==> config.mk <==
export PLATFORM = asap7
export DESIGN_NAME = dmem_arbiter
export DESIGN_NICKNAME = d
export VERILOG_FILES = /design/src/rtl/dmem_arbiter.sv
export SDC_FILE = /design/constraint.sdc
export NUM_CORES = 1
export LEC_CHECK = 0
export BUFFER_PORTS_ARGS = -buffer_cell BUFx2_ASAP7_75t_R
export CAP_MARGIN = 10
export CORE_MARGIN = 1.5
export CORE_UTILIZATION = 30
export CORNER = TC
export DETAILED_ROUTE_END_ITERATION = 7
export GPL_TIMING_DRIVEN = 0
export PLACE_DENSITY = 0.49
export SETUP_SLACK_MARGIN = 15.0
export SYNTH_ARGS = -nofsm -noshare
export SYNTH_HDL_FRONTEND = slang
export SYNTH_SLANG_ARGS = --single-unit
==> constraint.sdc <==
# times in ps, capacitances in fF
create_clock -name clk -period 300 [get_ports clk]
set_input_delay 60 -clock clk [delete_from_list [all_inputs] [get_ports clk]]
set_output_delay 60 -clock clk [all_outputs]
set_load 5 [all_outputs]
==> src/rtl/dmem_arbiter.sv <==
// Data-memory port arbiter: CPU owns the port by default, a host burst engine borrows it
// beat by beat and yields to the CPU every CHUNK beats. Optional macro: DMEM_ARB_STATS_EN.
module dmem_arbiter #(
  parameter int unsigned AW       = 8,
  parameter int unsigned DW       = 8,
  parameter int unsigned LW       = 8,
  parameter int unsigned CHUNK    = 4,
  parameter int unsigned WAIT_MAX = 8
) (
  input  logic          clk,
  input  logic          reset,
  input  logic          cpu_req,
  input  logic          cpu_we,
  input  logic [AW-1:0] cpu_addr,
  input  logic [DW-1:0] cpu_wdata,
  output logic [DW-1:0] cpu_rdata,
  output logic          cpu_stall,
  input  logic          host_req,
  input  logic          host_we,
  input  logic [AW-1:0] host_addr,
  input  logic [LW-1:0] host_len,
  input  logic [DW-1:0] host_wdata,
  output logic          host_gnt,
  output logic          host_beat,
  output logic [DW-1:0] host_rdata,
  output logic          host_done,
  output logic [AW-1:0] mem_addr,
  output logic          mem_we,
  output logic [DW-1:0] mem_wdata,
  input  logic [DW-1:0] mem_rdata
`ifdef DMEM_ARB_STATS_EN
  ,
  output logic [15:0]   cpu_stall_cnt
`endif
);

  localparam int unsigned WCW = $clog2(WAIT_MAX + 1);
  localparam int unsigned CCW = $clog2(CHUNK + 1);
  localparam logic [WCW-1:0] WAIT_LAST  = WCW'(WAIT_MAX - 1);
  localparam logic [CCW-1:0] CHUNK_LAST = CCW'(CHUNK - 1);

  typedef enum logic [1:0] {
    S_IDLE,
    S_BURST,
    S_YIELD
  } state_e;

  state_e          state_q, state_d;
  logic [WCW-1:0]  wait_q, wait_d;
  logic [AW-1:0]   addr_q, addr_d;
  logic [LW-1:0]   len_q, len_d;
  logic            we_q, we_d;
  logic [LW-1:0]   beat_q, beat_d;
  logic [CCW-1:0]  chunk_q, chunk_d;
  logic            grant;

  always_ff @(posedge clk or negedge reset) begin
    if (!reset) begin
      state_q <= S_IDLE;
      wait_q  <= '0;
      addr_q  <= '0;
      len_q   <= '0;
      we_q    <= 1'b0;
      beat_q  <= '0;
      chunk_q <= '0;
    end else begin
      state_q <= state_d;
      wait_q  <= wait_d;
      addr_q  <= addr_d;
      len_q   <= len_d;
      we_q    <= we_d;
      beat_q  <= beat_d;
      chunk_q <= chunk_d;
    end
  end

  always_comb begin
    state_d   = state_q;
    wait_d    = wait_q;
    addr_d    = addr_q;
    len_d     = len_q;
    we_d      = we_q;
    beat_d    = beat_q;
    chunk_d   = chunk_q;
    grant     = 1'b0;
    host_gnt  = 1'b0;
    host_beat = 1'b0;
    host_done = 1'b0;
    cpu_stall = 1'b0;
    mem_addr  = cpu_addr;
    mem_wdata = cpu_wdata;
    mem_we    = cpu_req & cpu_we;

    case (state_q)
      S_IDLE: begin
        grant    = host_req & (~cpu_req | (wait_q == WAIT_LAST));
        host_gnt = grant;
        if (grant) begin
          addr_d  = host_addr;
          len_d   = host_len;
          we_d    = host_we;
          beat_d  = '0;
          chunk_d = '0;
          wait_d  = '0;
          state_d = S_BURST;
        end else if (host_req && cpu_req) begin
          wait_d = wait_q + 1'b1;
        end else begin
          wait_d = '0;
        end
      end
      S_BURST: begin
        host_beat = 1'b1;
        cpu_stall = cpu_req;
        mem_addr  = addr_q;
        mem_wdata = host_wdata;
        mem_we    = we_q;
        if (beat_q == len_q) begin
          host_done = 1'b1;
          state_d   = S_IDLE;
        end else begin
          addr_d = addr_q + 1'b1;
          beat_d = beat_q + 1'b1;
          // chunk counter saturates so a CPU request arriving late still forces a yield
          if (chunk_q == CHUNK_LAST) begin
            if (cpu_req) begin
              chunk_d = '0;
              state_d = S_YIELD;
            end
          end else begin
            chunk_d = chunk_q + 1'b1;
          end
        end
      end
      S_YIELD: state_d = S_BURST;
      default: state_d = S_IDLE;
    endcase

    if (!reset) begin
      host_gnt = 1'b0;
      mem_we   = 1'b0;
    end
  end

  assign cpu_rdata  = mem_rdata;
  assign host_rdata = mem_rdata;

`ifdef DMEM_ARB_STATS_EN
  logic [15:0] stall_cnt_q;

  always_ff @(posedge clk or negedge reset) begin
    if (!reset) begin
      stall_cnt_q <= '0;
    end else if (cpu_stall && (stall_cnt_q != '1)) begin
      stall_cnt_q <= stall_cnt_q + 16'd1;
    end
  end

  assign cpu_stall_cnt = stall_cnt_q;
`endif

endmodule

==> impl_metrics.csv, run 1 <==
group,metric,value,unit
setup_path,slowest_stage,"DFFASRHQNx1",
clock_tree,cts.reportedPaths.clkPinSlew,33,ps
detailed_routing,drt_iter0_markers,52,
synthesis,syn_inst,258,
run_status,outcome,"finished with violations",
synthesis,seq_area_frac_synth,38.2,%
grt,grt_max_degree,37,
timing,skew,4.48,ps
setup_path,critical-path-top-delay-family,"simple AND/OR/NAND/NOR gates",
run_status,violations,"negative setup slack",
power,max-vdd-ir-drop,8.11,mV
synthesis,yosys-top-cells-area,"DFFASRHQNx1 38%, AO21x1 9.1%, AND3x1 6.5%, BUFx2 5.8%, NOR2x1 4.7%",
timing,finalSetupViolations,33,
clock_tree,hold_buffers,0,
clock_tree,cts_tree,"done",
power,leakage,42.2,nW
final_layout,drive_gt1_share,50.8,%
clock_tree,clockBufferDepth,2,
setup_path,cp-end-kind,"output pin",
grt,grt_use_total,6.32,%
synthesis,synth_cell_type_count,34,
placement,gp_congestion,0.519,
final_layout,num-fill-cells,625,
worst_hold_path,min_path_cells,2,
job,maxCapViolations,0,
setup_path,path_cells,"BUFx6f > XOR2x1 > OR4x2 > OR3x1 > INVx2 > BUFx6f",
detailed_routing,wl_m2,398,um
detailed_routing,detail_route.first_pass.iterations,3,
setup_path,r2r-start,"beat_q[0]",
floorplanning,die_x,13.6,um
floorplanning,io_pins,91,
clock_tree,clockRootBuffer,"BUFx2",
detailed_routing,drt_wl_total,1000,um
synthesis,synth_common_cells,"35 x AO21x1, 34 x DFFASRHQNx1, 27 x BUFx2",
synthesis,syn_area,33.8,sq um
power,powerDensity,25200,nW/um^2
setup_path,worstRegToRegCells,9,
clock_tree,cts_buffers,5,
timing,hold_viol,0,
synthesis,syn-mean-instance-area,0.131,sq um
setup_path,reg2reg_slack,-15,ps
timing,rsz0062_at_grt,"true",
timing,timing.final.crit_period,339,ps
setup_path,critPathMaxFanout,3,
timing,worst_pin_slew,168,ps
setup_path,worst_path_most_repeated_cell,"BUFx6f",
setup_path,crit_required,240,ps
synthesis,synth.top_cell.area_share,38.2,%
timing,slew_headroom,47.4,%
worst_hold_path,min_to,"len_q[7]",
floorplanning,row_count,38,
placement,place_hpwl,707,um
synthesis,yosysMostFrequentCell,"AO21x1",
clock_tree,clk_latency,52,ps
synthesis,synth_top_area_cell,"DFFASRHQNx1",
floorplanning,die_area,185,sq um
clock_tree,cts_num_sinks,34,
worst_hold_path,hold_path_class,"primary input to flop",
synthesis,synthArstFlopShare,100,%
detailed_routing,wl_per_cell,2.00,um
timing,max_clock_freq,2.95,GHz
timing,tns,-438,ps
final_layout,areaGrowthSynthToFinish,52.6,%
detailed_routing,drtAntennaViolNets,0,
final_layout,antenna_cells,0,
detailed_routing,route.m4.wl,95,um
synthesis,ys_ff_latch,34,
clock_tree,htreeDepth,2,
setup_path,r2r_end,"addr_q[0]",
detailed_routing,vias_per_cell,6.15,
setup_path,setup.worst_path.class,"flop to output pin",
setup_path,slowest_delay,66,ps
grt,overflow,0,
detailed_routing,top_layer,"M5",
timing,fin_crit_sh,113,%
setup_path,path_buf_inv,3,
detailed_routing,dr_wl_m3,470,um
placement,port_buffers,82,
floorplanning,core,109,sq um
timing,fin_ws,-38.7,ps
setup_path,setup.worst_path.start_class,"flop",
setup_path,critical_path_arrival,279,ps
grt,grt_pass1_vias,2836,
floorplanning,dieHeight,13.6,um
power,power,1.30,mW
worst_hold_path,hold_start,"host_len[7]",
detailed_routing,drc,0,
synthesis,ys.flop_type,"DFFASRHQNx1",
synthesis,yosys_warnings,1,
final_layout,final_util,47.5,%
floorplanning,start_util,31.1,%
final_layout,fin_nets,478,
detailed_routing,vias,3080,
grt,grt_pass1_wl,1480,um
timing,drv_slew,0,
-- worst max path at each step --
| stage | start | endpoint | slack [ps] | cells after the start |
|---|---|---|---|---|
| floorplan | state_q[0] | mem_addr[4] | 15 | 5 |
| global placement | state_q[0] | mem_addr[6] | -33 | 7 |
| detailed placement | state_q[0] | mem_addr[6] | -33 | 7 |
| CTS | beat_q[0] | host_done | -44 | 6 |
| global route | beat_q[0] | host_done | -50 | 6 |
| finish | beat_q[0] | host_done | -39 | 6 |
-- final cells by class --
cell class / instances / area [sq um] / area share, %
multi-input cells: 171 / 18.0 / 34.9
clock buffers: 8 / 0.889 / 1.73
tie cells: 34 / 1.49 / 2.88
flip-flops and latches: 34 / 12.9 / 25.0
well taps: 76 / 2.22 / 4.30
repair buffers: 126 / 11.6 / 22.5
inverters: 21 / 0.991 / 1.92
plain buffers: 31 / 3.48 / 6.76
-- power by group --
part	switching [mW]	total, mW	internal, mW
clock network	0.0460	0.0963	0.0503
logic	0.421	0.944	0.522
registers	0.0559	0.258	0.202
-- worst register-to-register path, stage delays in order, from the launching register on --
cell         delay, ps
DFFASRHQNx1         66
BUFx6f              23
XOR2x1              24
OR4x2               44
BUFx3               22
BUFx6f              17
OAI21x1             30
BUFx6f              29
AND3x1              26
OR3x1               18
-- routing by layer --
metal | vias up | global-route usage, %
M7 | - | 0
M1 | 1184 | -
M3 | 172 | 12.6
M4 | 35 | 2.32
M6 | 0 | 0
M5 | 0 | 1.85
M2 | 1689 | 14.0
-- cells in the final DEF (no fill, tap or decap), types with 7 or more instances in the layout --
| cell type | n |
|---|---|
| NAND2x1 | 8 |
| AND3x1 | 23 |
| INVx1 | 18 |
| BUFx3 | 40 |
| AO21x2 | 10 |
| DFFASRHQNx1 | 34 |
| AND2x2 | 7 |
| AO21x1 | 25 |
| BUFx6f | 31 |
| OA21x2 | 9 |
| BUFx2 | 86 |
| NOR2x1 | 16 |
| XOR2x2 | 7 |
| TIEHIx1 | 34 |
| OR3x1 | 13 |
-- through the flow --
stage,instances,setup WS (ps),hold WS (ps),area [sq um]
3_5_place_dp,449,-33.1,56.1,43.7
6_report,501,-38.7,21.9,51.6
3_3_place_gp,449,-32.8,55.7,43.7
5_1_grt,501,-49.6,17.0,51.6
4_1_cts,487,-43.8,20.2,49.7
2_1_floorplan,291,15.3,38.8,35.5
-- logic make-up after synthesis --
group / after synthesis / synth area share, %
compound gates: 72 / 22.4
xor+xnor: 9 / 4.32
other cells: 1 / 0.129
simple gates: 90 / 24.6
buf+inv: 52 / 10.3
flops: 34 / 38.2
-- state kept, by name (all words and copies together) (netlist names) --
| name | count |
|---|---|
| addr_q | 8 |
| beat_q | 8 |
| len_q | 8 |
| wait_q | 4 |
| chunk_q | 3 |
| state_q | 2 |
| we_q | 1 |
-- timing repair --
| item | in CTS | in global routing |
|---|---|---|
| setup buffers | 27 | 12 |
| resized for setup | 85 | 15 |
| pin swaps | 7 | 14 |
| gates cloned | 3 | 2 |
| setup endpoints to repair | 36 | 46 |
(Power assumes the default switching activity.)
==> inputs of run 2 (changes only) <==
Settings changed: SKIP_LAST_GASP set to 1.
==> impl_metrics.csv, run 2 (same netlist as run 1, synthesis figures left out) <==
group,metric,value,unit
final_layout,final_cell_mix,"86 x BUFx2, 42 x BUFx3, 34 x DFFASRHQNx1, 34 x TIEHIx1, 30 x BUFx6f",
detailed_routing,wl_per_cell,1.98,um
power,comb_power_share,72.7,%
final_layout,fin_nets,479,
clock_tree,cts_buffers,5,
timing,finalSetupViolations,33,
timing,max_clock_freq,2.96,GHz
floorplanning,dieHeight,13.6,um
floorplanning,core,109,sq um
power,max-vdd-ir-drop,8.10,mV
detailed_routing,dr_wl_m3,462,um
detailed_routing,drc,0,
setup_path,path_cells,"BUFx6f > XOR2x1 > OR4x2 > OR3x1 > INVx2 > BUFx6f",
clock_tree,cts_tree,"done",
timing,drv_slew,0,
grt,grt_max_degree,37,
power,p_seq_share,19.9,%
placement,gp_congestion,0.519,
setup_path,cp-end-kind,"output pin",
grt,grt_pass1_vias,2839,
final_layout,design_area,51.6,sq um
detailed_routing,route.m4.wl,96,um
timing,fin_crit_sh,113,%
power,powerDensity,25100,nW/um^2
power,p_sw_share,40.2,%
detailed_routing,vias,3067,
timing,skew,4.31,ps
power,clkPwrFrac,7.4,%
timing,worst_pin_slew,168,ps
setup_path,crit_required,240,ps
detailed_routing,drt_wl_total,994,um
final_layout,antenna_cells,0,
detailed_routing,detail_route.first_pass.iterations,2,
timing,rsz0062_at_grt,"true",
grt,grt_pass1_wl,1480,um
final_layout,areaGrowthSynthToFinish,52.6,%
setup_path,setup.worst_path.class,"flop to output pin",
power,leakage,42.1,nW
placement,port_buffers,82,
placement,place_area,43.7,sq um
clock_tree,hold_buffers,0,
setup_path,critPathMaxFanout,3,
grt,grt_use_total,6.32,%
detailed_routing,drt_iter0_markers,37,
setup_path,worst_path_most_repeated_cell,"BUFx6f",
run_status,violations,"negative setup slack",
setup_path,critical_path_arrival,278,ps
clock_tree,clockBufferDepth,2,
clock_tree,cts_num_sinks,34,
timing,hold_slack,22.0,ps
worst_hold_path,hold_path_class,"primary input to flop",
final_layout,final_common_cell,"BUFx2",
floorplanning,io_pins,91,
power,internal_power,775,uW
detailed_routing,vias_per_cell,6.11,
floorplanning,start_util,31.1,%
setup_path,setup.worst_path.start_class,"flop",
timing,timing.final.crit_period,338,ps
floorplanning,die_x,13.6,um
placement,placed_cells,449,
timing,hold_viol,0,
setup_path,critical-path-top-delay-family,"simple AND/OR/NAND/NOR gates",
detailed_routing,wl_m2,396,um
timing,fin_ws,-38.3,ps
timing,tns,-436,ps
clock_tree,htreeDepth,2,
power,p_sw,520,uW
job,maxCapViolations,0,
placement,place_hpwl,707,um
timing,slew_headroom,47.3,%
final_layout,fin_cells,502,
setup_path,path_buf_inv,3,
floorplanning,row_count,38,
clock_tree,clk_latency,52,ps
clock_tree,cts.reportedPaths.clkPinSlew,33,ps
setup_path,slowest_delay,66,ps
final_layout,drive_gt1_share,50.7,%
setup_path,slowest_stage,"DFFASRHQNx1",
placement,dp_slack,-33.1,ps
floorplanning,die_area,185,sq um
grt,overflow,0,
final_layout,top_regs,"addr_q (8), beat_q (8), len_q (8)",
detailed_routing,drtAntennaViolNets,0,
run_status,outcome,"finished with violations",
clock_tree,clockRootBuffer,"BUFx2",
-- run 2: timing repair --
action,in CTS,in global routing
setup endpoints to repair,36,46
setup buffers,27,13
cloned,3,2
resized for setup,78,18
pin swaps,7,11
-- run 2: layout make-up --
class | count | area (sq um)
plain buffers | 31 | 3.48
clock buffers | 8 | 0.889
fillers | 629 | 57.0
inverters | 21 | 0.977
multi-input cells | 171 | 18.0
flip-flops and latches | 34 | 12.9
well taps | 76 | 2.22
tie cells | 34 | 1.49
repair buffers | 127 | 11.6
-- run 2: stage by stage --
stage / power (mW) / util, %
3_3_place_gp: 0.933 / 40.2
2_1_floorplan: 0.807 / -
4_1_cts: 1.23 / 45.6
5_1_grt: 1.34 / 47.5
6_report: 1.29 / 47.5
3_5_place_dp: 0.936 / 40.2
-- run 2: worst paths after layout --
path / startpoint / end / slack (ps) / cells after the start
worst max-delay path: beat_q[0] / host_done / -38 / 6
worst min-delay path: host_len[7] / len_q[7] / 22 / 2
worst max register to register: beat_q[0] / addr_q[0] / -14 / 9
worst min register to register: chunk_q[2] / chunk_q[2] / 54 / 1
max in group asynchronous: reset / addr_q[2] / 228 / 1
min in group asynchronous: reset / wait_q[0] / 33 / 1
-- run 2: worst register-to-register path, stage delays in order (launching register included) --
cell         delay (ps)
DFFASRHQNx1          66
BUFx6f               23
XOR2x1               24
OR4x2                44
BUFx3                22
BUFx6f               17
OAI21x1              30
BUFx6f               29
AND3x1               26
OR3x1                18
-- run 2: power by group through the flow --
stage / Sequential (mW) / Combinational, mW / Clock (mW)
global placement: 0.271 / 0.662 / 0
global route: 0.261 / 0.980 / 0.102
finish: 0.258 / 0.941 / 0.0962
floorplan: 0.263 / 0.544 / 0
CTS: 0.257 / 0.872 / 0.0982
detailed placement: 0.271 / 0.664 / 0
-- run 2: routing by layer --
metal	vias to the layer above	track usage (%)	part of all wire, %
M3	170	12.6	46
M4	35	2.32	9.7
M7	-	0	0
M1	1186	-	-
M5	0	1.85	3.8
M6	0	0	0
M2	1676	14.0	40
==> inputs of run 3 (changes only) <==
--- a/config.mk
+++ b/config.mk
@@ -16,4 +16,5 @@
 export SETUP_SLACK_MARGIN = 15.0
 export SKIP_LAST_GASP = 1
+export SLEW_MARGIN = 20
 export SYNTH_ARGS = -nofsm -noshare
 export SYNTH_HDL_FRONTEND = slang
==> constraint.sdc (replaced) <==
# times in ps, capacitances in fF
create_clock -name clk -period 300 [get_ports clk]
set_input_delay 30 -clock clk [delete_from_list [all_inputs] [get_ports clk]]
set_output_delay 30 -clock clk [all_outputs]
set_load 5 [all_outputs]
==> impl_metrics.csv, run 3 (same netlist as run 1, synthesis figures left out) <==
group,metric,value,unit
power,powerDensity,24400,nW/um^2
floorplanning,io_pins,91,
timing,hold_viol,0,
clock_tree,clockBufferDepth,2,
final_layout,final_util,47.0,%
timing,worst_pin_slew,163,ps
detailed_routing,detail_route.first_pass.iterations,3,
setup_path,r2r_end,"addr_q[1]",
floorplanning,dieHeight,13.6,um
final_layout,final_common_cell,"BUFx2",
setup_path,worstSetupStartpoint,"beat_q[0]",
timing,finalSetupViolations,5,
setup_path,cp-end-kind,"output pin",
clock_tree,cts.reportedPaths.clkPinSlew,36,ps
clock_tree,cts_buffers,5,
final_layout,fin_nets,488,
job,maxCapViolations,0,
clock_tree,cts_tree,"done",
final_layout,antenna_cells,0,
clock_tree,clk_latency,55,ps
detailed_routing,vias_per_cell,6.26,
final_layout,top_regs,"addr_q (8), beat_q (8), len_q (8)",
setup_path,reg2reg_slack,-5,ps
clock_tree,clockRootBuffer,"BUFx2",
power,leakage,40.0,nW
final_layout,final_cell_mix,"97 x BUFx2, 52 x BUFx3, 35 x AO21x1",
power,max-vdd-ir-drop,6.69,mV
clock_tree,cts_num_sinks,34,
floorplanning,die_x,13.6,um
run_status,outcome,"finished with violations",
timing,drv_slew,0,
setup_path,setup.worst_path.class,"flop to output pin",
placement,dp_slack,-19.3,ps
clock_tree,htreeDepth,2,
worst_hold_path,hold_path_class,"primary input to async pin",
timing,max_clock_freq,3.14,GHz
timing,skew,7.06,ps
placement,gp_congestion,0.516,
timing,slew_headroom,49.1,%
detailed_routing,drt_iter0_markers,62,
grt,grt_use_total,6.30,%
grt,grt_pass1_wl,1480,um
detailed_routing,drt_wl_total,987,um
detailed_routing,wl_per_cell,1.94,um
setup_path,critPathMaxFanout,5,
timing,timing.final.crit_period,319,ps
timing,rsz0062_at_grt,"true",
grt,grt_max_degree,37,
final_layout,fin_cells,510,
grt,grt_pass1_vias,2952,
placement,placed_cells,449,
timing,fin_crit_sh,106,%
setup_path,setup.worst_path.start_class,"flop",
floorplanning,start_util,31.1,%
setup_path,worstRegToRegCells,8,
detailed_routing,drtAntennaViolNets,0,
final_layout,design_area,51.0,sq um
placement,port_buffers,82,
floorplanning,row_count,38,
final_layout,drive_gt1_share,48.6,%
placement,place_hpwl,722,um
timing,fin_ws,-19.0,ps
placement,place_area,43.5,sq um
setup_path,critical_path_arrival,289,ps
detailed_routing,drc,0,
run_status,violations,"negative setup slack",
power,power,1.25,mW
detailed_routing,vias,3195,
floorplanning,die_area,185,sq um
floorplanning,core,109,sq um
setup_path,crit_required,270,ps
setup_path,r2r-start,"beat_q[0]",
setup_path,worstSetupEndpoint,"host_done",
grt,overflow,0,
final_layout,areaGrowthSynthToFinish,51.0,%
run 3: cell types whose count changed in the layout (fill, tap and decap cells not counted), sizes merged:
cell / delta
BUF: +7
INV: +1
run 3: layout make-up:
type	instances	area (sq um)
buffer	31	3.43
clock buffer	6	0.539
clock inverter	1	0.0729
fill	641	57.6
inverter	21	0.948
multi-input combinational	171	17.7
sequential	34	12.9
tap	76	2.22
tie	34	1.49
timing repair buffer	136	11.8
run 3: worst min-delay path by stage:
stage | to | start | cells after the start
after floorplan | addr_q[0] | reset | 0
after global placement | len_q[1] | host_len[1] | 2
after detailed placement | len_q[7] | host_len[7] | 2
after CTS | addr_q[7] | host_addr[7] | 4
after global routing | len_q[3] | host_len[3] | 3
final | len_q[1] | reset | 1
run 3: worst max-delay path, stage by stage (launching register included):
cell and delay [ps]:
DFFASRHQNx1 66, BUFx6f 24, XOR2x1 25, OR4x2 44
OR3x1 37, INVx1 12, BUFx3 23
run 3: metal layers:
layer	share of wire (%)	GRT usage, %	wire (um)	up-vias
M6	0	0	0	0
M7	0	0	0	-
M4	7.6	1.93	75	77
M3	47	12.1	463	183
M1	-	-	-	1203
M2	38	13.8	372	1732
M5	7.7	3.05	76	0
run 3: metrics by stage:
stage / setup TNS, ps / hold slack (ps)
2_1_floorplan: 0 / 8.84
3_3_place_gp: -151 / 54.7
3_5_place_dp: -127 / 54.9
4_1_cts: -237 / 4.85
5_1_grt: -174 / 2.87
6_report: -30.8 / 2.65
run 3: report_power, final:
group	internal [mW]	leakage [nW]	switching, mW	total [mW]
Combinational	0.498	33.7	0.412	0.910
Sequential	0.202	5.61	0.0576	0.259
Clock	0.0295	0.657	0.0486	0.0781
run 3: repair_timing:
item / CTS / global route
gates cloned: 1 / 2
hold endpoints to repair: 11 / 0
hold buffers: 11 / 0
endpoints found under the setup margin: 38 / 42
setup buffers: 21 / 20
pin swaps: 14 / 8
gates resized for setup: 42 / 18
